<file path="config.mk">
export PLATFORM = asap7
export DESIGN_NAME = axi_lite_write_slave_flat
export DESIGN_NICKNAME = d
export VERILOG_FILES = /design/src/rtl/axi_lite_write_slave_pkg.sv /design/src/rtl/axi_lite_write_slave_if.sv /design/src/rtl/axi_lite_write_slave_hold_reg.sv /design/src/rtl/axi_lite_write_slave.sv /design/src/flat_wrapper.sv
export SDC_FILE = /design/constraint.sdc
export NUM_CORES = 1
export LEC_CHECK = 0
export BUFFER_PORTS_ARGS = -buffer_cell BUFx4_ASAP7_75t_R
export CAP_MARGIN = 20
export CORE_UTILIZATION = 31
export CORNER = WC
export DETAILED_ROUTE_END_ITERATION = 8
export SLEW_MARGIN = 20
export SYNTH_ARGS = -nofsm -noshare
export SYNTH_HDL_FRONTEND = slang
export SYNTH_SLANG_ARGS = --single-unit
</file>
<file path="constraint.sdc">
# times in ps, capacitances in fF
create_clock -name ACLK -period 830 [get_ports ACLK]
set_input_delay 83 -clock ACLK [delete_from_list [all_inputs] [get_ports ACLK]]
set_output_delay 83 -clock ACLK [all_outputs]
set_load 5 [all_outputs]
</file>
<file path="src/rtl/axi_lite_write_slave_pkg.sv">
// Shared definitions for the AXI4-Lite write slave.
//   RESP_OKAY / RESP_SLVERR : BRESP encodings
//   state_e                 : write-path FSM states
//   clog2()                 : index width for the register decode
package axi_lite_pkg;

  localparam logic [1:0] RESP_OKAY   = 2'b00;
  localparam logic [1:0] RESP_SLVERR = 2'b10;

  typedef enum logic [1:0] {
    ST_IDLE  = 2'd0,
    ST_WRITE = 2'd1,
    ST_RESP  = 2'd2
  } state_e;

  // Ceiling log2; a value of 1 yields 0.
  function automatic int clog2(input int value);
    int result;
    int v;
    result = 0;
    v      = value - 1;
    while (v > 0) begin
      result = result + 1;
      v      = v >> 1;
    end
    return result;
  endfunction

endpackage

</file>
<file path="src/rtl/axi_lite_write_slave_if.sv">
// AXI4-Lite write channels (AW, W, B) bundled for the write slave.
//   master modport : drives VALIDs, payloads and BREADY
//   slave  modport : drives AWREADY, WREADY, BVALID and BRESP
interface axi_lite_write_slave_if #(
  parameter int ADDR_WIDTH = 32,
  parameter int DATA_WIDTH = 32
);

  logic                    AWVALID;
  logic                    AWREADY;
  logic [ADDR_WIDTH-1:0]   AWADDR;
  logic [2:0]              AWPROT;
  logic                    WVALID;
  logic                    WREADY;
  logic [DATA_WIDTH-1:0]   WDATA;
  logic [DATA_WIDTH/8-1:0] WSTRB;
  logic                    BVALID;
  logic                    BREADY;
  logic [1:0]              BRESP;

  modport master (
    output AWVALID, AWADDR, AWPROT, WVALID, WDATA, WSTRB, BREADY,
    input  AWREADY, WREADY, BVALID, BRESP
  );

  modport slave (
    input  AWVALID, AWADDR, AWPROT, WVALID, WDATA, WSTRB, BREADY,
    output AWREADY, WREADY, BVALID, BRESP
  );

endinterface

</file>
<file path="src/rtl/axi_lite_write_slave_hold_reg.sv">
// Single-entry channel hold register with its own registered READY.
//   clk_i, rst_ni : clock, synchronous active-low reset
//   valid_i       : channel VALID
//   ready_o       : channel READY (registered)
//   allow_i       : the FSM will be idle next cycle, so READY may rise
//   clear_i       : drop the held entry (write completed)
//   payload_i/o   : captured channel payload
//   full_o        : an entry is held
module axi_lite_hold_reg #(
  parameter int WIDTH = 32
) (
  input  logic             clk_i,
  input  logic             rst_ni,
  input  logic             valid_i,
  output logic             ready_o,
  input  logic             allow_i,
  input  logic             clear_i,
  input  logic [WIDTH-1:0] payload_i,
  output logic             full_o,
  output logic [WIDTH-1:0] payload_o
);

  logic             ready_q;
  logic             full_q;
  logic             full_d;
  logic [WIDTH-1:0] payload_q;
  logic             accept;

  assign accept = valid_i & ready_q;

  // READY is never high while clear is asserted, so clear cannot collide
  // with a new handshake.
  always_comb begin
    full_d = full_q | accept;
    if (clear_i) begin
      full_d = 1'b0;
    end
  end

  // READY is computed from the next full state so it drops on the same
  // edge that captures the payload.
  always_ff @(posedge clk_i) begin
    if (!rst_ni) begin
      ready_q   <= 1'b0;
      full_q    <= 1'b0;
      payload_q <= '0;
    end else begin
      ready_q <= allow_i & ~full_d;
      full_q  <= full_d;
      if (accept) begin
        payload_q <= payload_i;
      end
    end
  end

  assign ready_o   = ready_q;
  assign full_o    = full_q;
  assign payload_o = payload_q;

endmodule

</file>
<file path="src/rtl/axi_lite_write_slave.sv">
// AXI4-Lite write-path slave: joins independent AW and W transfers into one
// register-file write strobe and returns a B response. One write in flight.
//   ACLK, ARESETn : clock, synchronous active-low reset
//   bus           : AW/W/B channels (slave side)
//   reg_wr_en     : one-cycle write strobe to the register file
//   reg_wr_idx    : word register index
//   reg_wr_data   : write data
//   reg_wr_strb   : byte enables
module axi_lite_write_slave
  import axi_lite_pkg::*;
#(
  parameter int ADDR_WIDTH = 32,
  parameter int DATA_WIDTH = 32,
  parameter int NUM_REGS   = 16
) (
  input  logic                        ACLK,
  input  logic                        ARESETn,
  axi_lite_write_slave_if.slave       bus,
  output logic                        reg_wr_en,
  output logic [clog2(NUM_REGS)-1:0]  reg_wr_idx,
  output logic [DATA_WIDTH-1:0]       reg_wr_data,
  output logic [DATA_WIDTH/8-1:0]     reg_wr_strb
);

  localparam int          IDX_W      = clog2(NUM_REGS);
  localparam int          STRB_W     = DATA_WIDTH / 8;
  localparam logic [63:0] ADDR_LIMIT = 64'(NUM_REGS) * 64'd4;

  state_e                  state_q;
  logic                    bvalid_q;
  logic [1:0]              bresp_q;
  logic                    wr_en_q;
  logic [IDX_W-1:0]        wr_idx_q;
  logic [DATA_WIDTH-1:0]   wr_data_q;
  logic [STRB_W-1:0]       wr_strb_q;

  logic                    aw_full;
  logic                    w_full;
  logic [ADDR_WIDTH+2:0]   aw_held;
  logic [DATA_WIDTH+STRB_W-1:0] w_held;
  logic [ADDR_WIDTH-1:0]   aw_addr;
  logic [DATA_WIDTH-1:0]   w_data;
  logic [STRB_W-1:0]       w_strb;
  logic                    b_hs;
  logic                    allow;
  logic                    dec_err;
  logic                    unused_prot;

  assign b_hs  = (state_q == ST_RESP) & bvalid_q & bus.BREADY;
  // Idle next cycle: already idle, or the response completes this edge.
  assign allow = (state_q == ST_IDLE) | b_hs;

  axi_lite_hold_reg #(.WIDTH(ADDR_WIDTH + 3)) u_aw_hold (
    .clk_i     (ACLK),
    .rst_ni    (ARESETn),
    .valid_i   (bus.AWVALID),
    .ready_o   (bus.AWREADY),
    .allow_i   (allow),
    .clear_i   (b_hs),
    .payload_i ({bus.AWPROT, bus.AWADDR}),
    .full_o    (aw_full),
    .payload_o (aw_held)
  );

  axi_lite_hold_reg #(.WIDTH(DATA_WIDTH + STRB_W)) u_w_hold (
    .clk_i     (ACLK),
    .rst_ni    (ARESETn),
    .valid_i   (bus.WVALID),
    .ready_o   (bus.WREADY),
    .allow_i   (allow),
    .clear_i   (b_hs),
    .payload_i ({bus.WSTRB, bus.WDATA}),
    .full_o    (w_full),
    .payload_o (w_held)
  );

  assign aw_addr = aw_held[ADDR_WIDTH-1:0];
  assign w_data  = w_held[DATA_WIDTH-1:0];
  assign w_strb  = w_held[DATA_WIDTH +: STRB_W];

  // Protection bits are held with the address but do not affect decode.
  assign unused_prot = ^aw_held[ADDR_WIDTH +: 3];

  // Range check is done on the full address so high bits cannot alias
  // into the register window.
  assign dec_err = (aw_addr[1:0] != 2'b00) || (64'(aw_addr) >= ADDR_LIMIT);

  always_ff @(posedge ACLK) begin
    if (!ARESETn) begin
      state_q   <= ST_IDLE;
      bvalid_q  <= 1'b0;
      bresp_q   <= RESP_OKAY;
      wr_en_q   <= 1'b0;
      wr_idx_q  <= '0;
      wr_data_q <= '0;
      wr_strb_q <= '0;
    end else begin
      wr_en_q <= 1'b0;
      case (state_q)
        ST_IDLE: begin
          // Decode is resolved on entry so the strobe is high during WRITE.
          if (aw_full && w_full) begin
            state_q <= ST_WRITE;
            bresp_q <= dec_err ? RESP_SLVERR : RESP_OKAY;
            if (!dec_err) begin
              wr_en_q   <= 1'b1;
              wr_idx_q  <= aw_addr[2 +: IDX_W];
              wr_data_q <= w_data;
              wr_strb_q <= w_strb;
            end
          end
        end
        ST_WRITE: begin
          state_q  <= ST_RESP;
          bvalid_q <= 1'b1;
        end
        ST_RESP: begin
          if (b_hs) begin
            state_q  <= ST_IDLE;
            bvalid_q <= 1'b0;
          end
        end
        default: begin
          state_q <= ST_IDLE;
        end
      endcase
    end
  end

  assign bus.BVALID  = bvalid_q;
  assign bus.BRESP   = bresp_q;
  assign reg_wr_en   = wr_en_q;
  assign reg_wr_idx  = wr_idx_q;
  assign reg_wr_data = wr_data_q;
  assign reg_wr_strb = wr_strb_q;

endmodule

</file>
<file path="src/flat_wrapper.sv">
// flat-port wrapper written by rule: the top's interface ports become plain ports
module axi_lite_write_slave_flat import axi_lite_pkg::*;
#(
  parameter int ADDR_WIDTH = 32,
  parameter int DATA_WIDTH = 32,
  parameter int NUM_REGS   = 16
)
  (ACLK, ARESETn, reg_wr_en, reg_wr_idx, reg_wr_data, reg_wr_strb, bus_AWVALID, bus_AWADDR, bus_AWPROT, bus_WVALID, bus_WDATA, bus_WSTRB, bus_BREADY, bus_AWREADY, bus_WREADY, bus_BVALID, bus_BRESP);
  axi_lite_write_slave_if #(.ADDR_WIDTH(ADDR_WIDTH), .DATA_WIDTH(DATA_WIDTH)) bus_i ();
  input  logic ACLK;
  input  logic ARESETn;
  output logic reg_wr_en;
  output logic [clog2(NUM_REGS)-1:0] reg_wr_idx;
  output logic [DATA_WIDTH-1:0] reg_wr_data;
  output logic [DATA_WIDTH/8-1:0] reg_wr_strb;
  input wire logic [$bits(bus_i.AWVALID)-1:0] bus_AWVALID;
  input wire logic [$bits(bus_i.AWADDR)-1:0] bus_AWADDR;
  input wire logic [$bits(bus_i.AWPROT)-1:0] bus_AWPROT;
  input wire logic [$bits(bus_i.WVALID)-1:0] bus_WVALID;
  input wire logic [$bits(bus_i.WDATA)-1:0] bus_WDATA;
  input wire logic [$bits(bus_i.WSTRB)-1:0] bus_WSTRB;
  input wire logic [$bits(bus_i.BREADY)-1:0] bus_BREADY;
  output wire logic [$bits(bus_i.AWREADY)-1:0] bus_AWREADY;
  output wire logic [$bits(bus_i.WREADY)-1:0] bus_WREADY;
  output wire logic [$bits(bus_i.BVALID)-1:0] bus_BVALID;
  output wire logic [$bits(bus_i.BRESP)-1:0] bus_BRESP;
  assign bus_i.AWVALID = bus_AWVALID;
  assign bus_i.AWADDR = bus_AWADDR;
  assign bus_i.AWPROT = bus_AWPROT;
  assign bus_i.WVALID = bus_WVALID;
  assign bus_i.WDATA = bus_WDATA;
  assign bus_i.WSTRB = bus_WSTRB;
  assign bus_i.BREADY = bus_BREADY;
  assign bus_AWREADY = bus_i.AWREADY;
  assign bus_WREADY = bus_i.WREADY;
  assign bus_BVALID = bus_i.BVALID;
  assign bus_BRESP = bus_i.BRESP;
  axi_lite_write_slave #(.ADDR_WIDTH(ADDR_WIDTH), .DATA_WIDTH(DATA_WIDTH), .NUM_REGS(NUM_REGS)) u_core (.ACLK(ACLK), .ARESETn(ARESETn), .bus(bus_i), .reg_wr_en(reg_wr_en), .reg_wr_idx(reg_wr_idx), .reg_wr_data(reg_wr_data), .reg_wr_strb(reg_wr_strb));
endmodule
</file>
<file path="asap7_excerpts/config.mk">
# Excerpt of asap7/config.mk
# A value set with ?= is a default, which the design's own settings replace.
export DONT_USE_CELLS          = *x1p*_ASAP7* *xp*_ASAP7*
export DONT_USE_CELLS          += SDF* ICG*
export PLACE_DENSITY ?= 0.60
export MIN_ROUTING_LAYER       ?= M2
export MIN_CLK_ROUTING_LAYER   ?= M4
export MAX_ROUTING_LAYER       ?= M7
</file>
<file path="asap7_excerpts/tech.lef">
# Excerpt of asap7/lef/asap7_tech_1x_201209.lef
LAYER M2
  TYPE ROUTING ;
  DIRECTION HORIZONTAL ;
  WIDTH 0.018 ;
  PITCH 0.045 0.036 ;
END M2
LAYER M3
  TYPE ROUTING ;
  DIRECTION VERTICAL ;
  PITCH 0.036 ;
  WIDTH 0.018 ;
END M3
LAYER M4
  TYPE ROUTING ;
  DIRECTION HORIZONTAL ;
  PITCH 0.048 ;
  WIDTH 0.024 ;
END M4
LAYER M5
  TYPE ROUTING ;
  DIRECTION VERTICAL ;
  PITCH 0.048 ;
  WIDTH 0.024 ;
END M5
LAYER M6
  TYPE ROUTING ;
  DIRECTION HORIZONTAL ;
  PITCH 0.064 ;
  WIDTH 0.032 ;
END M6
LAYER M7
  TYPE ROUTING ;
  DIRECTION VERTICAL ;
  PITCH 0.064 ;
  WIDTH 0.032 ;
  TYPE ROUTING ;
  DIRECTION VERTICAL ;
END M7
# Excerpt of asap7/lef/asap7sc7p5t_28_R_1x_220121a.lef
SITE asap7sc7p5t
  CLASS CORE ;
  SIZE 0.054 BY 0.270 ;
END asap7sc7p5t
</file>
<file path="asap7_excerpts/setRC.tcl">
# Excerpt of asap7/setRC.tcl
# kohm/um and fF/um, for estimates until the routed wires are extracted.
set_layer_rc -layer M2 -resistance 4.62311E-02 -capacitance 1.84542E-01
set_layer_rc -layer M3 -resistance 3.63251E-02 -capacitance 1.53955E-01
set_layer_rc -layer M4 -resistance 2.03083E-02 -capacitance 1.89434E-01
set_layer_rc -layer M5 -resistance 1.93005E-02 -capacitance 1.71593E-01
set_layer_rc -layer M6 -resistance 1.18619E-02 -capacitance 1.76146E-01
set_layer_rc -layer M7 -resistance 1.25311E-02 -capacitance 1.47030E-01
set_wire_rc -signal -resistance 3.23151E-02 -capacitance 1.73323E-01
set_wire_rc -clock -resistance 5.13971E-02 -capacitance 1.44549E-01
</file>
<file path="asap7_excerpts/cells.lib">
/* Parts of the Liberty data used for synthesis and timing (excerpt, values as in the source). It
   holds, for a selection of cell families, the type with the most total area after synthesis (run
   1). It also covers part of the worst setup path after layout (run 1). Delay tables are given for
   some arcs of that path. Further tables are examples, with their first few index points only.
   Units and nominal conditions, the same in each file, are given once. Everything else is left out.
   */
/* asap7/lib/NLDM/asap7sc7p5t_INVBUF_RVT_SS_nldm_220122.lib.gz */
library (asap7sc7p5t_INVBUF_RVT_SS_nldm_211120) {
  delay_model : table_lookup;
  capacitive_load_unit (1,ff);
  leakage_power_unit : "1pW";
  time_unit : "1ps";
  voltage_unit : "1V";
  nom_temperature : 100;
  nom_voltage : 0.63;
  operating_conditions (PVT_0P63V_100C) {
    process : 1;
    temperature : 100;
    voltage : 0.63;
  }
  lu_table_template (delay_template_7x7_x1) {
    variable_1 : input_net_transition;
    variable_2 : total_output_net_capacitance;
  }
  cell (BUFx2_ASAP7_75t_R) {
    area : 0.0729;
    leakage_power () {
      value : 1885.9;
    }
    pin (Y) {
      direction : output;
      function : "A";
      max_capacitance : 92.16;
    }
    pin (A) {
      direction : input;
      capacitance : 0.5065;
    }
  }
  cell (BUFx4_ASAP7_75t_R) {
    area : 0.10206;
    pin (Y) {
      direction : output;
      function : "A";
      max_capacitance : 184.32;
      timing () {
        related_pin : "A";
        timing_sense : positive_unate;
        timing_type : combinational;
        cell_rise (delay_template_7x7_x1) {
          index_1 ("5, 10, 20, 40, 80, 160, 320");
          index_2 ("2.88, 5.76, 11.52, 23.04, 46.08, 92.16, 184.32");
          values ( \
            "33.5128, 39.4729, 49.7849, 68.8996, 106.243, 180.491, 328.688", \
            "35.2431, 41.2353, 51.5408, 70.6716, 108.036, 182.248, 330.449", \
            "38.878, 44.8562, 55.1494, 74.2905, 111.627, 185.888, 334.085", \
            "46.5593, 52.5005, 62.7893, 81.939, 119.336, 193.587, 341.807", \
            "59.8078, 65.8752, 76.1721, 95.2065, 132.663, 206.858, 355.043", \
            "78.3359, 84.8688, 95.4042, 114.652, 151.977, 226.092, 374.238", \
            "103.817, 111.04, 122.401, 141.885, 179.146, 253.25, 400.913" \
          );
        }
      }
    }
    pin (A) {
      direction : input;
      capacitance : 0.511385;
    }
  }
  cell (INVx2_ASAP7_75t_R) {
    area : 0.05832;
    pin (Y) {
      direction : output;
      function : "!A";
      max_capacitance : 92.16;
      timing () {
        related_pin : "A";
        timing_sense : negative_unate;
        timing_type : combinational;
        cell_rise (delay_template_7x7_x1) {
          index_1 ("5, 10, 20, 40, 80, 160, 320");
          index_2 ("1.44, 2.88, 5.76, 11.52, 23.04, 46.08, 92.16");
          values ( \
            "9.24584, 13.9292, 23.2217, 41.7422, 78.5059, 152.194, 299.513", \
            "10.9434, 15.7006, 24.985, 43.476, 80.2601, 153.899, 301.223", \
            "14.43, 19.3887, 28.6687, 47.0249, 83.9176, 157.628, 304.745", \
            "19.1038, 26.0429, 36.1645, 54.5015, 91.3986, 164.954, 312.827", \
            "25.2373, 34.8508, 49.1032, 69.9361, 106.631, 179.957, 326.987", \
            "33.0349, 46.119, 65.9546, 95.3076, 137.415, 210.504, 357.275", \
            "42.7588, 60.8245, 88.3944, 128.872, 187.182, 271.311, 419" \
          );
        }
      }
    }
    pin (A) {
      direction : input;
      capacitance : 1.10936;
    }
  }
}
/* asap7/lib/NLDM/asap7sc7p5t_OA_RVT_SS_nldm_211120.lib.gz */
library (asap7sc7p5t_OA_RVT_SS_nldm_211120) {
  power_lut_template (power_template_7x7_x1) {
    variable_1 : input_transition_time;
    variable_2 : total_output_net_capacitance;
  }
  cell (OA211x2_ASAP7_75t_R) {
    area : 0.11664;
    leakage_power () {
      value : 2244.72;
    }
    pin (Y) {
      direction : output;
      function : "(A1 * B * C) + (A2 * B * C)";
      max_capacitance : 92.16;
      internal_power () {
        related_pin : "C";
        when : "(!A1 * A2 * B)";
        rise_power (power_template_7x7_x1) {
          index_1 ("5, 10, 20");
          index_2 ("1.44, 2.88, 5.76");
          values ( \
            "0.144204, 0.147983, 0.153356", \
            "0.143526, 0.147316, 0.152739", \
            "0.142332, 0.146423, 0.15177" \
          );
        }
      }
    }
    pin (A1) {
      direction : input;
      capacitance : 0.452518;
    }
    pin (A2) {
      direction : input;
      capacitance : 0.481403;
    }
    pin (B) {
      direction : input;
      capacitance : 0.364942;
    }
    pin (C) {
      direction : input;
      capacitance : 0.375156;
    }
  }
}
/* asap7/lib/NLDM/asap7sc7p5t_SEQ_RVT_SS_nldm_220123.lib */
library (asap7sc7p5t_SEQ_RVT_SS_nldm_220123) {
  lu_table_template (delay_template_7x7) {
    variable_1 : input_net_transition;
    variable_2 : total_output_net_capacitance;
  }
  power_lut_template (passive_power_template_7x1) {
    variable_1 : input_transition_time;
  }
  cell (DFFHQNx1_ASAP7_75t_R) {
    area : 0.2916;
    leakage_power () {
      value : 3148.24;
    }
    pin (QN) {
      direction : output;
      function : "IQN";
      max_capacitance : 46.08;
      timing () {
        related_pin : "CLK";
        timing_sense : non_unate;
        timing_type : rising_edge;
        cell_fall (delay_template_7x7) {
          index_1 ("5, 10, 20, 40, 80, 160, 320");
          index_2 ("0.72, 1.44, 2.88, 5.76, 11.52, 23.04, 46.08");
          values ( \
            "68.9433, 77.2515, 90.3294, 109.369, 140.568, 197.644, 309.42", \
            "70.7562, 79.0601, 92.1511, 111.196, 142.39, 199.458, 311.233", \
            "74.375, 82.6789, 95.7604, 114.813, 145.952, 203.077, 314.854", \
            "81.2066, 89.5065, 102.591, 121.647, 152.842, 209.916, 321.694", \
            "91.8459, 100.137, 113.216, 132.27, 163.476, 220.554, 332.333", \
            "106.723, 115.02, 128.135, 147.19, 178.431, 235.508, 347.295", \
            "127.73, 135.986, 149.019, 168.13, 199.333, 256.593, 368.331" \
          );
        }
      }
    }
    pin (CLK) {
      direction : input;
      capacitance : 0.446638;
      internal_power () {
        when : "(!D * !QN)";
        fall_power (passive_power_template_7x1) {
          index_1 ("5, 10");
          values ( \
            "0.451302, 0.449199" \
          );
        }
      }
    }
    pin (D) {
      direction : input;
      capacitance : 0.524726;
    }
    ff (IQN,IQNN) {
      clocked_on : "CLK";
      next_state : "!D";
    }
  }
}
</file>
## Word level (Yosys, flattened, before mapping)

Index checks and enable logic that the tools add are counted.

| storage, ports and cells | value |
|---|---|
| register bits | 118 |
| bits of input ports | 76 |
| output and inout bits | 46 |
| logic and storage cells | 49 |

| cells by class | value |
|---|---|
| order comparisons | 1 |
| equality and inequality tests | 4 |
| multiplexer cells | 9 |
| bitwise logic cells | 12 |
| reductions and logical operators | 10 |

Operators by type and width:

| cell | count |
|---|---|
| $ge 32x7->1 const B | 1 |
| $and 1x1->1 | 6 |
| $mux 2 | 3 |
| $pmux 2 s3 | 1 |
| $reduce_and 2->1 | 3 |
| $reduce_and 3->1 | 2 |
| $mux 1 | 4 |
| $reduce_bool 2->1 | 2 |
| $not 1->1 | 3 |
| $or 1x1->1 | 3 |
| $eq 2x1->1 const B | 1 |
| $eq 2x2->1 const B | 1 |
| $logic_not 2->1 | 1 |
| $ne 2x1->1 const B | 1 |
| $ne 2x2->1 const B | 1 |
| $pmux 1 s2 | 1 |
| $logic_and 1x1->1 | 1 |
| $logic_or 1x1->1 | 1 |

## Logic depth before layout (Yosys ltp)

Gate-level depths: netlist (run 1).

| logic depth | value |
|---|---|
| depth after elaboration | 6 |
| depth in mapped cells | 6 |
| depth with buffers taken out | 4 |

## Modules after synthesis

From an unflattened synthesis (run 1), not the netlist that was laid out.

| second synthesis, totals | value |
|---|---|
| cell total of the unflattened synthesis | 675 |
| area total of the unflattened synthesis | 88.996 um2 |

Modules (own cells, without submodules):

| module | times used | cells each | area each (um2) | sequential area each (um2) |
|---|---|---|---|---|
| axi_lite_write_slave | 1 | 269 | 34.802 | 13.122 |
| axi_lite_hold_reg at u_core.u_w_hold | 1 | 206 | 27.235 | 11.081 |
| axi_lite_hold_reg at u_core.u_aw_hold | 1 | 200 | 26.958 | 10.789 |

## Worst setup path after synthesis (run 1)

No wires, ideal clock.

| timing path | value |
|---|---|
| kind | reg-to-reg |
| start | reg u_core.state_q[0] |
| end | reg u_core.wr_data_q[10], in the netlist u_core.reg_wr_data[10] |
| library setup time | 26.9 ps |
| data arrival time | 347.7 ps |
| data required time | 803.1 ps |
| slack | 455.4 ps |
| stages on the path, launching flop included | 7 |
| buffers on the path | 2 |
| period minus slack after synthesis | 374.6 ps |
| cells stage by stage | DFFHQNx1 -> AND2x2 -> AND3x1 -> AND4x2 -> BUFx6f -> OA211x2 -> BUFx6f |

| on the way | value |
|---|---|
| word-level cells in the longest chain between the ends | 2 |

RTL lines:

| what | line | source |
|---|---|---|
| from (decl) | axi_lite_write_slave.sv:29 | `state_e state_q;` |
| from (signal assigned) | axi_lite_write_slave.sv:90 | `state_q <= ST_IDLE;` |
| from (signal assigned) | axi_lite_write_slave.sv:103 | `state_q <= ST_WRITE;` |
| from (signal assigned) | axi_lite_write_slave.sv:114 | `state_q <= ST_RESP;` |
| $logic_not 2->1 | axi_lite_write_slave.sv:99 | `case (state_q)` |
| $reduce_and 3->1 (no source line) | - |  |
| to (signal assigned) | axi_lite_write_slave.sv:108 | `wr_data_q <= w_data;` |
| to (decl) | axi_lite_write_slave.sv:34 | `logic [DATA_WIDTH-1:0] wr_data_q;` |

Every way passes these cells.
A chain may end at the register's enable or synchronous reset.

## Worst setup path after layout (run 1)

| timing path | value |
|---|---|
| start | reg u_core.u_w_hold.ready_q, in the netlist u_core.u_w_hold.ready_o |
| end | out bus_WREADY |

RTL lines:

| what | line | source |
|---|---|---|
| from (decl) | axi_lite_write_slave_hold_reg.sv:23 | `logic ready_q;` |
| from (signal assigned) | axi_lite_write_slave_hold_reg.sv:48 | `ready_q <= allow_i & ~full_d;` |
| to (decl) | flat_wrapper.sv:24 | `output wire logic [$bits(bus_i.WREADY)-1:0] bus_WREADY;` |

No word-level cell between the ends.

## Use of the excerpt's cells after synthesis (run 1)

Cells by type:

| cell type | count | area (um2) |
|---|---|---|
| DFFHQNx1 | 117 | 34.117 |
| OA211x2 | 110 | 12.830 |
| BUFx2 | 101 | 7.363 |
| INVx2 | 1 | 0.058 |
| types not in the excerpt (17) | 295 | 26.069 |
| all cells | 624 | 80.438 |

## Slew, load and delay along the final worst setup path (run 1)

Extracted parasitics: loads include the wires, and delays are computed at the effective capacitance, not at the whole load.

| start of the path | value |
|---|---|
| kind | reg-to-output |
| clock arrival at the launching flip-flop | 125.3 ps |

Arc by arc:

| cell type | pins | edge in and out | input wire delay (ps) | input slew (ps) | fanout | load capacitance (fF) | arc delay (ps) |
|---|---|---|---|---|---|---|---|
| DFFHQNx1 | CLK->QN | rise->fall | 0.0 | 21.7 | 1 | 1.17 | 80.1 |
| INVx2 | A->Y | fall->rise | 0.1 | 36.1 | 24 | 17.29 | 67.1 |
| BUFx2 | A->Y | rise->rise | 8.1 | 138.7 | 15 | 10.95 | 88.0 |
| BUFx4 | A->Y | rise->rise | 3.8 | 90.5 | 1 | 5.57 | 67.5 |

| at the end point | value |
|---|---|
| data arrival time | 441.0 ps |
| data required time | 747.0 ps |
| slack | 306.0 ps |

==> summary.txt, run 1 <==
STA
----------------------------------------------------------------------------------------------------
Post-route worst hold slack ...........................................................      18.9 ps
Setup clock skew after layout .........................................................      9.66 ps
Number of pins with negative max-slew slack in the final report .......................            0
Maximum achievable frequency ..........................................................     1910 MHz
Slew HR ...............................................................................        24.1%
Slew at the pin with the worst max-slew slack .........................................       243 ps
Unrepaired setup endpoints after global routing .......................................           no
Count of final setup violators ........................................................            0
Post-route setup slack ................................................................       306 ps
Final worst path period share .........................................................        63.1%
Crit path time final ..................................................................       524 ps
Setup Total Neg Slack .................................................................         0 ps
Final hold violation count ............................................................            0

POWER AND IR DROP
----------------------------------------------------------------------------------------------------
Overall power .........................................................................   0.000360 W
Lkg Pwr ...............................................................................      1210 nW
Switching power as a share of total power .............................................        23.1%
Part of the total power dissipated in combinational logic .............................        13.2%
Internal Power ........................................................................   0.000275 W
P_sw ..................................................................................  0.0000830 W
Maximum VDD drop ......................................................................    0.00115 V
PD cells ..............................................................................  4110 mW/mm2
Clock Power Share .....................................................................        46.7%
Sequential share of power .............................................................        40.1%

CELLS AND AREA
----------------------------------------------------------------------------------------------------
Area growth, synth to finish ..........................................................        8.85%
Nets@finish ...........................................................................          684
Total inserted antenna cells ..........................................................            0
Leading cell type in the layout, fill and taps excluded ............................... BUFx4_ASAP7_75t_R
Footprint of the flip-flops and latches ...............................................     34.1 um2
Most frequent cells in the layout ..................................................... BUFx4_ASAP7_75t_R, DFFHQNx1_ASAP7_75t_R, OA211x2_ASAP7_75t_R
Filler Cells Inserted .................................................................        1,185
Area occupied by multi-input gates ....................................................     27.3 um2
Layout cell share with drive strength beyond 1 ........................................        45.8%

CLOCK NETWORK
----------------------------------------------------------------------------------------------------
Quantity of gates resized following cts ...............................................            0
Number of buffers inserted to repair setup after CTS ..................................            0
Clock tree buffer depth ...............................................................            2
Cts bufs inserted .....................................................................           17
TritonCTS clock tree ..................................................................         done
Clock sink total ......................................................................          117
Root buffer cell ...................................................................... BUFx4_ASAP7_75t_R
Hold-fix buffer count after cts .......................................................            0
Clock-pin slew reported for the worst setup and hold paths after clock tree synthesis .        22 ps
Skew-Pair Late Insertion Delay ........................................................       125 ps
Deepest level of the CTS H-tree .......................................................            4

PLACEMENT
----------------------------------------------------------------------------------------------------
Total of buffers placed on input and output ports .....................................          117
Placer's final routability congestion estimate ........................................        0.502
Post-placement worst setup slack ......................................................       334 ps
Detailed-placement wirelength estimate ................................................      1050 um

WORST SETUP PATH
----------------------------------------------------------------------------------------------------
Cell with the largest stage delay on the worst path ................................... BUFx2_ASAP7_75t_R
Critical path capture point type ......................................................  output port
Launching element type of the critical path ...........................................     register
Critical path arrival .................................................................       441 ps
Required @ worst endpoint .............................................................       747 ps
Largest incremental delay on the critical path ........................................        88 ps
Cell Chain, Critical Path ............................................................. INVx2, BUFx2, BUFx4
Crit Path Class .......................................................................      reg2out
Highest net fanout along the worst path ...............................................           24

LOGIC SYNTHESIS
----------------------------------------------------------------------------------------------------
Syn Nets ..............................................................................          700
Sequential fraction of the synthesis area .............................................        42.4%
Mapped Avg Cell Area ..................................................................    0.129 um2
Synthesized instance count ............................................................          624
Yosys warning count ...................................................................            1
Count of state elements after synthesis ...............................................          117
Number of distinct library cell variants in the gate-level netlist after synthesis ....           21
Cell Area, Synth ......................................................................     80.4 um2

DIE
----------------------------------------------------------------------------------------------------
DIE WIDTH .............................................................................      18.1 um
Boundary pin count ....................................................................          122
Row cnt ...............................................................................           59
Die Area ..............................................................................      328 um2
Initial Util ..........................................................................        31.5%
Die span in y .........................................................................      18.1 um
Core Area .............................................................................      255 um2

DETAILED ROUTING
----------------------------------------------------------------------------------------------------
Via density ...........................................................................         6.77
Routed vias ...........................................................................        4,998
Detail Route M3 WL ....................................................................       727 um
Total length of routed wires ..........................................................      1600 um
M4 Routed Length ......................................................................       126 um
Post-route M2 wirelength ..............................................................       669 um
Number of design rule violations left after detail routing ............................            0
First drt pass iteration count ........................................................            4
Number of nets with antenna violations after routing ..................................            0
Routed wirelength normalized by instance count ........................................      2.17 um
DRC violation total after the first TritonRoute iteration .............................          118

GRT
----------------------------------------------------------------------------------------------------
All-layer global routing usage ........................................................        6.04%
Global-route wire length before repair ................................................      2460 um
Largest net degree at the start of global routing .....................................           85
Residual overflow from global routing .................................................            0
Via count of the first global-routing pass ............................................        4,778

RUN STATUS
----------------------------------------------------------------------------------------------------
Run status ............................................................................ complete, no violations

WORST HOLD PATH
----------------------------------------------------------------------------------------------------
Worst min path class ..................................................................       in2reg

RUN
----------------------------------------------------------------------------------------------------
Count of max-cap constraint violations ................................................            0

## flip-flops by register name (all words and copies together), names as in the netlist, 2 cells and up
name,cells
u_core.reg_wr_idx,4
u_core.u_w_hold.payload_o,36
u_core.u_aw_hold.payload_o,32
u_core.reg_wr_strb,4
u_core.reg_wr_data,32
u_core.state_q,2
## layout make-up
class | count | share of cell area [%]
multi-input combinational | 257 | 31.2
inverter | 88 | 4.43
tie | 1 | 0.0500
clock inverter | 3 | 0.250
tap | 118 | 3.93
clock buffer | 28 | 6.51
sequential | 117 | 39.0
timing repair buffer | 126 | 14.7
## path summary, 6_finish.rpt
kind	startpoint	to	slack [ps]	cells after the start
worst min register to register	u_core.u_w_hold.full_o$_SDFF_PN0_	u_core.u_w_hold.full_o$_SDFF_PN0_	104	2
worst max-delay path	u_core.u_w_hold.ready_o$_SDFF_PN0_	bus_WREADY	306	3
worst max register to register	u_core.state_q[0]$_SDFFE_PN0P_	u_core.reg_wr_data[17]$_SDFFE_PN0P_	337	5
worst min-delay path	bus_AWADDR[27]	u_core.u_aw_hold.payload_o[27]$_SDFFE_PN0P_	19	2
## metal layers
metal / GRT usage [%] / vias up / part of all wire [%]
M5: 2.47 / 0 / 5.0
M1: - / 2013 / -
M6: 0 / 0 / 0
M4: 2.63 / 77 / 7.9
M2: 13.3 / 2661 / 42
M7: 0 / - / 0
M3: 11.4 / 247 / 45
## power groups by stage
stage                     clock network (W)  registers (W)  logic [W]
after global placement                    0       0.000149  0.0000474
after CTS                          0.000170       0.000144  0.0000478
final                              0.000168       0.000144  0.0000475
after global routing               0.000174       0.000144  0.0000503
after floorplan                           0       0.000148  0.0000454
after detailed placement                  0       0.000148  0.0000477
## kinds of logic (layout without fill, tap and decap cells)
kind of cell	after synthesis	after routing	share of synthesized area, %
AND/OR/NAND/NOR	102	102	13.1
flip-flops	117	117	42.4
AO/OA/AOI/OAI	155	155	20.9
other	1	1	0.0544
buffers and inverters	249	245	23.6
## cells in the mapped netlist (all sizes together)
cell / number / area share [%]
AND3: 7 / 0.76
NOR2: 1 / 0.11
OR4: 1 / 0.15
AND4: 9 / 1.2
NAND3: 1 / 0.20
OR3: 1 / 0.11
DFFHQN: 117 / 42
AO21: 43 / 4.7
BUF: 161 / 19
INV: 88 / 4.8
AND2: 6 / 0.65
OA21: 2 / 0.25
NAND2: 36 / 4.1
OA211: 110 / 16
OR5: 40 / 5.8
TIELO: 1 / 0.054
## critical path, delay by kind of cell (launching register included)
kind     cells  cell delay [ps]
flops        1               80
buf+inv      3              223
## through the flow
stage               cell area [um2]  utilization (%)  instances
floorplan                      80.4                -        624
global placement               81.2             31.8        705
detailed placement             81.2             31.8        705
CTS                            87.1             34.1        736
global route                   87.6             34.3        738
finish                         87.6             34.3        738
No activity file was read; power rests on OpenSTA's default activity.
==> run 2: changes to the inputs <==
==> constraint.sdc (replaced) <==
# times in ps, capacitances in fF
create_clock -name ACLK -period 480 [get_ports ACLK]
set_input_delay 48 -clock ACLK [delete_from_list [all_inputs] [get_ports ACLK]]
set_output_delay 48 -clock ACLK [all_outputs]
set_load 5 [all_outputs]
==> run 2 against run 1 <==
Compared with the run above: core utilization grew 2.2 points; via count grew 5.7%; critical path depth is the same; cell count is 9.3% higher; worst hold slack worse by 9.7 ps; sequential share of layout area decreased by 2.3 points; total power is 81% higher; sequential power grew 73%; register-to-register slack worse by 250 ps; clock power up 85%; combinational power rose by 90%; critical endpoint unchanged.
==> summary.txt, run 2 (synthesis results as in run 1) <==
RUN STATUS
----------------------------------------------------------------------------------------------------
Run status ............................................................................ complete, no violations

CLOCK NETWORK
----------------------------------------------------------------------------------------------------
Cts bufs inserted .....................................................................           17
Skew-Pair Late Insertion Delay ........................................................       122 ps
Clock tree buffer depth ...............................................................            2
Deepest level of the CTS H-tree .......................................................            4
Number of buffers inserted to repair setup after CTS ..................................            0
Clock sink total ......................................................................          117
Quantity of gates resized following cts ...............................................            0
Clock-pin slew reported for the worst setup and hold paths after clock tree synthesis .        21 ps
Root buffer cell ...................................................................... BUFx4_ASAP7_75t_R
TritonCTS clock tree ..................................................................         done

WORST SETUP PATH
----------------------------------------------------------------------------------------------------
Launching element type of the critical path ...........................................     register
Crit Reg-Reg Endpoint ................................................................. u_core.reg_wr_data[24]$_SDFFE_PN0P_
Critical path arrival .................................................................       389 ps
Critical path capture point type ......................................................  output port
R2R Path Start ........................................................................ u_core.state_q[0]$_SDFFE_PN0P_
Required @ worst endpoint .............................................................       432 ps
Crit Path Class .......................................................................      reg2out
Number of cells traversed by the worst register-to-register path ......................            5
Register-to-Register Setup Slack ......................................................        84 ps
Highest net fanout along the worst path ...............................................           37

WORST HOLD PATH
----------------------------------------------------------------------------------------------------
Startpoint of the lowest-slack hold path ..............................................   bus_BREADY
WHS Path Cells ........................................................................            3
Min-Delay Endpoint .................................................................... u_core.u_w_hold.ready_o$_SDFF_PN0_
Worst min path class ..................................................................       in2reg

STA
----------------------------------------------------------------------------------------------------
Post-route worst hold slack ...........................................................      9.15 ps
Final worst path period share .........................................................        91.0%
Unrepaired setup endpoints after global routing .......................................           no
Final hold violation count ............................................................            0
Slew at the pin with the worst max-slew slack .........................................       238 ps
Maximum achievable frequency ..........................................................     2290 MHz
Count of final setup violators ........................................................            0
Post-route setup slack ................................................................      43.3 ps
Slew HR ...............................................................................        25.5%
Setup clock skew after layout .........................................................      8.20 ps
Crit path time final ..................................................................       437 ps
Setup Total Neg Slack .................................................................         0 ps
Number of pins with negative max-slew slack in the final report .......................            0

CELLS AND AREA
----------------------------------------------------------------------------------------------------
Total inserted antenna cells ..........................................................            0
Nets@finish ...........................................................................          753
Final cell count without fillers ......................................................          807
Filler Cells Inserted .................................................................        1,194
Leading cell type in the layout, fill and taps excluded ............................... BUFx4_ASAP7_75t_R
Most frequent cells in the layout ..................................................... BUFx4_ASAP7_75t_R, DFFHQNx1_ASAP7_75t_R, OA211x2_ASAP7_75t_R
Layout cell share with drive strength beyond 1 ........................................        51.2%
Largest register FFs ..................................................................           36
Area growth, synth to finish ..........................................................        15.7%

PLACEMENT
----------------------------------------------------------------------------------------------------
Placer's final routability congestion estimate ........................................        0.502
Post-placement worst setup slack ......................................................      86.3 ps
Detailed-placement wirelength estimate ................................................      1020 um
Total of buffers placed on input and output ports .....................................          117
Placed instance count .................................................................          708

DETAILED ROUTING
----------------------------------------------------------------------------------------------------
Routed wirelength normalized by instance count ........................................      2.05 um
First drt pass iteration count ........................................................            4
Number of nets with antenna violations after routing ..................................            0
Total length of routed wires ..........................................................      1650 um
Routed vias ...........................................................................        5,284
DRC violation total after the first TritonRoute iteration .............................           92
Number of design rule violations left after detail routing ............................            0
Via density ...........................................................................         6.55

GRT
----------------------------------------------------------------------------------------------------
Residual overflow from global routing .................................................            0
All-layer global routing usage ........................................................        6.27%
Largest net degree at the start of global routing .....................................           88
M3 capacity usage during global routing ...............................................        12.3%
Global routing usage on M4 ............................................................        2.35%
Routing usage on M2 ...................................................................        13.7%
Via count of the first global-routing pass ............................................        5,193
Most crowded layer after global routing ...............................................           M2
Global-route wire length before repair ................................................      2570 um

DIE
----------------------------------------------------------------------------------------------------
Row cnt ...............................................................................           59
DIE WIDTH .............................................................................      18.1 um
Initial Util ..........................................................................        31.5%
Boundary pin count ....................................................................          122
Die span in y .........................................................................      18.1 um
Core Area .............................................................................      255 um2
Die Area ..............................................................................      328 um2

POWER AND IR DROP
----------------------------------------------------------------------------------------------------
Overall power .........................................................................   0.000651 W
Maximum VDD drop ......................................................................    0.00224 V
Lkg Pwr ...............................................................................      1280 nW
PD cells ..............................................................................  6990 mW/mm2

RUN
----------------------------------------------------------------------------------------------------
Count of max-cap constraint violations ................................................            0

==> run 2: changes by cell type in the layout (fill, tap and decap cells not counted), sizes merged <==
cell and change:
BUF +67, INV +2
==> run 2: worst max-delay path by stage <==
stage	slack (ps)	startpoint	end
finish	43	u_core.u_w_hold.ready_o$_SDFF_PN0_	bus_WREADY
global placement	88	u_core.state_q[0]$_SDFFE_PN0P_	u_core.reg_wr_data[21]$_SDFFE_PN0P_
global route	23	u_core.u_w_hold.ready_o$_SDFF_PN0_	bus_WREADY
detailed placement	86	u_core.state_q[0]$_SDFFE_PN0P_	u_core.reg_wr_data[24]$_SDFFE_PN0P_
floorplan	105	u_core.state_q[0]$_SDFFE_PN0P_	u_core.reg_wr_data[10]$_SDFFE_PN0P_
CTS	40	u_core.u_w_hold.ready_o$_SDFF_PN0_	bus_WREADY
==> run 2: report_power, final <==
group	total, W	internal [W]	switching, W
Combinational	0.0000904	0.0000438	0.0000457
Clock	0.000311	0.000211	0.000100
Sequential	0.000249	0.000244	0.00000495
==> run 2: cell type report <==
class / instances / area, um2 / share of cell area (%)
Clock buffer: 26 / 5.96 / 6.41
Clock inverter: 5 / 0.452 / 0.486
Inverter: 88 / 3.88 / 4.17
Multi-Input combinational cell: 257 / 27.3 / 29.3
Sequential cell: 117 / 34.1 / 36.7
Tap cell: 118 / 3.44 / 3.70
Tie cell: 1 / 0.0437 / 0.0470
Timing Repair Buffer: 195 / 17.9 / 19.2
==> run 2: per-layer routing <==
| layer | wire length, um | share of wire, % | up-vias |
|---|---|---|---|
| M1 | - | - | 2151 |
| M2 | 692 | 42 | 2806 |
| M3 | 776 | 47 | 241 |
| M4 | 106 | 6.4 | 86 |
| M5 | 77 | 4.7 | 0 |
| M6 | 0 | 0 | 0 |
| M7 | 0 | 0 | - |
==> run 2: critical path: stages, from the launching register on <==
cell and delay (ps):
DFFHQNx1_ASAP7_75t_R 79, INVx2_ASAP7_75t_R 19, BUFx3_ASAP7_75t_R 81, BUFx4_ASAP7_75t_R 81
==> run 2: what timing repair did <==
action                                  in CTS  in global routing
endpoints found under the setup margin       0                  0
endpoints found under the hold margin       68                  0
hold buffers                                68                  0
==> run 2: metrics by stage <==
stage / utilization (%) / area [um2]
after detailed placement: 32.0 / 81.7
final: 36.4 / 93.0
after global routing: 36.4 / 93.0
after CTS: 36.4 / 93.0
after global placement: 32.0 / 81.7
after floorplan: - / 80.4
==> run 3: changes to the inputs <==
--- a/config.mk
+++ b/config.mk
@@ -5,6 +5,7 @@
 export SDC_FILE = /design/constraint.sdc
 export NUM_CORES = 1
 export LEC_CHECK = 0
+export ABC_AREA = 1
 export BUFFER_PORTS_ARGS = -buffer_cell BUFx4_ASAP7_75t_R
 export CAP_MARGIN = 20
 export CORE_UTILIZATION = 31
==> run 3 against run 2 <==
Compared with the run above: critical path depth grew 4; maximum frequency grew 7.9%; routed wire length shrank 19%; synthesized cell count shrank 17%; first-iteration DRC count shrank 34%; critical path type is now reg2reg; critical endpoint is now u_core.reg_wr_data[14]$_SDFFE_PN0P_; largest power group unchanged.
==> summary.txt, run 3 <==
CLOCK NETWORK
-----------------------------------------------------------------------------------------------------
Clock sink total .......................................................................          117
Hold-fix buffer count after cts ........................................................           68
Number of buffers inserted to repair setup after CTS ...................................            0
Root buffer cell ....................................................................... BUFx4_ASAP7_75t_R
Cts bufs inserted ......................................................................           17
Deepest level of the CTS H-tree ........................................................            4
TritonCTS clock tree ...................................................................         done
Clock-pin slew reported for the worst setup and hold paths after clock tree synthesis ..        23 ps
Quantity of gates resized following cts ................................................            0
Clock tree buffer depth ................................................................            2
Skew-Pair Late Insertion Delay .........................................................       126 ps

POWER AND IR DROP
-----------------------------------------------------------------------------------------------------
Switching power as a share of total power ..............................................        24.4%
PD cells ...............................................................................  6590 mW/mm2
Sequential share of power ..............................................................        42.8%
Clock Power Share ......................................................................        45.0%
Internal Power .........................................................................   0.000448 W
Maximum VDD drop .......................................................................    0.00223 V
P_sw ...................................................................................   0.000145 W
Lkg Pwr ................................................................................      1230 nW
Part of the total power dissipated in combinational logic ..............................        12.2%

GRT
-----------------------------------------------------------------------------------------------------
Global-route wire length before repair .................................................      2170 um
Via count of the first global-routing pass .............................................        4,559
Residual overflow from global routing ..................................................            0
All-layer global routing usage .........................................................        5.69%
Largest net degree at the start of global routing ......................................           48

WORST SETUP PATH
-----------------------------------------------------------------------------------------------------
Cell with the largest stage delay on the worst path .................................... DFFHQNx1_ASAP7_75t_R
R2R Path Start ......................................................................... u_core.state_q[0]$_SDFFE_PN0P_
Number of cells traversed by the worst register-to-register path .......................            7
Crit Path Class ........................................................................      reg2reg
Highest net fanout along the worst path ................................................           25
Required @ worst endpoint ..............................................................       572 ps
Cell Chain, Critical Path .............................................................. AND2x4, NAND2x2, NOR2x1, NAND2x1, OAI21x1, BUFx6f, OAI22x1
Register-to-Register Setup Slack .......................................................        75 ps
Launching element type of the critical path ............................................     register
Critical path arrival ..................................................................       496 ps
Crit Reg-Reg Endpoint .................................................................. u_core.reg_wr_data[14]$_SDFFE_PN0P_
Critical path capture point type .......................................................     register
Largest incremental delay on the critical path .........................................       102 ps

DIE
-----------------------------------------------------------------------------------------------------
Row cnt ................................................................................           55
Boundary pin count .....................................................................          122
Initial Util ...........................................................................        31.8%
Die Area ...............................................................................      295 um2
DIE WIDTH ..............................................................................      17.2 um
Core Area ..............................................................................      225 um2
Die span in y ..........................................................................      17.2 um

STA
-----------------------------------------------------------------------------------------------------
Number of pins with negative max-slew slack in the final report ........................            0
Setup Total Neg Slack ..................................................................         0 ps
Unrepaired setup endpoints after global routing ........................................           no
Slew HR ................................................................................        33.5%
Maximum achievable frequency ...........................................................     2470 MHz
Final hold violation count .............................................................            0
Setup clock skew after layout ..........................................................      12.3 ps
Crit path time final ...................................................................       405 ps
Count of final setup violators .........................................................            0
Final worst path period share ..........................................................        84.3%
Post-route worst hold slack ............................................................      8.29 ps
Slew at the pin with the worst max-slew slack ..........................................       213 ps

LOGIC SYNTHESIS
-----------------------------------------------------------------------------------------------------
Cell type with the highest aggregate area in the netlist ............................... DFFHQNx1_ASAP7_75t_R
Commonest cells post-synth ............................................................. DFFHQNx1_ASAP7_75t_R, NAND2x1_ASAP7_75t_R, OA211x2_ASAP7_75t_R
Syn Nets ...............................................................................          592
Count of state elements after synthesis ................................................          117
Sequential fraction of the synthesis area ..............................................        47.8%
Simple-gate share of the synthesized area ..............................................        17.2%
Number of distinct library cell variants in the gate-level netlist after synthesis .....           23
Prevailing post-synth register cell .................................................... DFFHQNx1_ASAP7_75t_R
Cell Area, Synth .......................................................................     71.4 um2
Top-count cell post-synth .............................................................. DFFHQNx1_ASAP7_75t_R
Largest cells by area after synthesis .................................................. DFFHQNx1_ASAP7_75t_R, NAND2x1_ASAP7_75t_R, OA211x2_ASAP7_75t_R, OAI22x1_ASAP7_75t_R, BUFx2_ASAP7_75t_R
Post-synthesis share of cell area spent on full adders, half adders and majority gates .           0%
Yosys warning count ....................................................................            1
Share of Yosys cell area claimed by the top area cell type .............................        47.8%
Fraction of registers with async set or reset after synthesis ..........................           0%
Synthesized instance count .............................................................          516
Area share of xor/xnor cells in the synthesized design .................................           0%
Main combinational cell family by area after synthesis ................................. compound AO/OA/AOI/OAI gates
Area fraction in compound gates after synthesis ........................................        20.4%
Mapped Avg Cell Area ...................................................................    0.138 um2

DETAILED ROUTING
-----------------------------------------------------------------------------------------------------
Routed wirelength normalized by instance count .........................................      1.77 um
First drt pass iteration count .........................................................            3
Number of nets with antenna violations after routing ...................................            0
Total length of routed wires ...........................................................      1330 um
Routed vias ............................................................................        4,487
Number of design rule violations left after detail routing .............................            0
DRC violation total after the first TritonRoute iteration ..............................           61
Via density ............................................................................         5.95

CELLS AND AREA
-----------------------------------------------------------------------------------------------------
Final cell area excluding filler cells .................................................     90.2 um2
Largest register FFs ...................................................................           36
Area growth, synth to finish ...........................................................        26.4%
Layout cell share with drive strength beyond 1 .........................................        48.8%
Filler Cells Inserted ..................................................................        1,036
Total inserted antenna cells ...........................................................            0
Nets@finish ............................................................................          707
Most frequent cells in the layout ...................................................... BUFx4_ASAP7_75t_R, DFFHQNx1_ASAP7_75t_R, NAND2x1_ASAP7_75t_R
Leading cell type in the layout, fill and taps excluded ................................ BUFx4_ASAP7_75t_R

WORST HOLD PATH
-----------------------------------------------------------------------------------------------------
Min-Delay Endpoint ..................................................................... u_core.u_aw_hold.payload_o[17]$_SDFFE_PN0P_
Worst min path class ...................................................................       in2reg
Startpoint of the lowest-slack hold path ............................................... bus_AWADDR[17]
WHS Path Cells .........................................................................            3

RUN STATUS
-----------------------------------------------------------------------------------------------------
Run status ............................................................................. complete, no violations

RUN
-----------------------------------------------------------------------------------------------------
Count of max-cap constraint violations .................................................            0

PLACEMENT
-----------------------------------------------------------------------------------------------------
Total of buffers placed on input and output ports ......................................          117
Detailed-placement wirelength estimate .................................................       955 um
Placed cell area .......................................................................     79.5 um2
Placer's final routability congestion estimate .........................................        0.518

run 3: cell type report:
class	instances	area, um2	area share (%)
Sequential cell	117	34.1	37.8
Timing Repair Buffer	195	18.1	20.0
Tap cell	110	3.21	3.56
Tie cell	1	0.0437	0.0485
Clock buffer	22	4.49	4.98
Inverter	49	2.19	2.42
Clock inverter	10	1.21	1.34
Multi-Input combinational cell	250	26.9	29.8
run 3: cells by family after synthesis:
family,count (synthesis)
other,1
buffers and inverters,148
AOI/OAI and AO/OA,116
and+or+nand+nor,134
DFF,117
run 3: power groups by stage:
stage | sequential [W] | clock, W | combinational (W)
CTS | 0.000255 | 0.000271 | 0.0000733
global placement | 0.000262 | 0 | 0.0000652
detailed placement | 0.000262 | 0 | 0.0000654
finish | 0.000255 | 0.000267 | 0.0000727
global route | 0.000255 | 0.000279 | 0.0000768
floorplan | 0.000261 | 0 | 0.0000608
run 3: worst max path at each step:
stage | startpoint | endpoint | slack [ps] | cells after the start
CTS | u_core.state_q[0]$_SDFFE_PN0P_ | u_core.reg_wr_idx[1]$_SDFFE_PN0P_ | 79 | 7
global route | u_core.state_q[0]$_SDFFE_PN0P_ | u_core.reg_wr_data[14]$_SDFFE_PN0P_ | 60 | 7
global placement | u_core.state_q[0]$_SDFFE_PN0P_ | u_core.reg_wr_data[7]$_SDFFE_PN0P_ | 85 | 7
floorplan | u_core.state_q[0]$_SDFFE_PN0P_ | u_core.bus.BRESP[1]$_SDFFE_PN0P_ | 140 | 7
finish | u_core.state_q[0]$_SDFFE_PN0P_ | u_core.reg_wr_data[14]$_SDFFE_PN0P_ | 75 | 7
detailed placement | u_core.state_q[0]$_SDFFE_PN0P_ | u_core.reg_wr_data[7]$_SDFFE_PN0P_ | 83 | 7
run 3: per-layer routing:
layer  track usage, %  up-vias  routed length (um)  share of wire (%)
M6                  0        0                   0                  0
M5               2.35        0                  57                4.3
M3               10.6      233                 602                 45
M2               12.8     2320                 574                 43
M4               2.23       66                 100                7.5
M1                  -     1868                   -                  -
M7                  0        -                   0                  0
run 3: worst max-delay path: cells and delay by family, from the launching register on:
kind,cells,cell delay [ps]
and+or+nand+nor,4,121
DFF,1,102
buffers and inverters,1,69
AOI/OAI and AO/OA,2,71
run 3: through the flow:
step           std cells  power [W]  setup WS (ps)  util (%)
2_1_floorplan        516   0.000322            140         -
3_5_place_dp         654   0.000328           82.9      35.4
4_1_cts              754   0.000599           79.4      40.2
5_1_grt              754   0.000611           59.6      40.2
3_3_place_gp         654   0.000327           85.0      35.4
6_report             754   0.000595           75.4      40.2
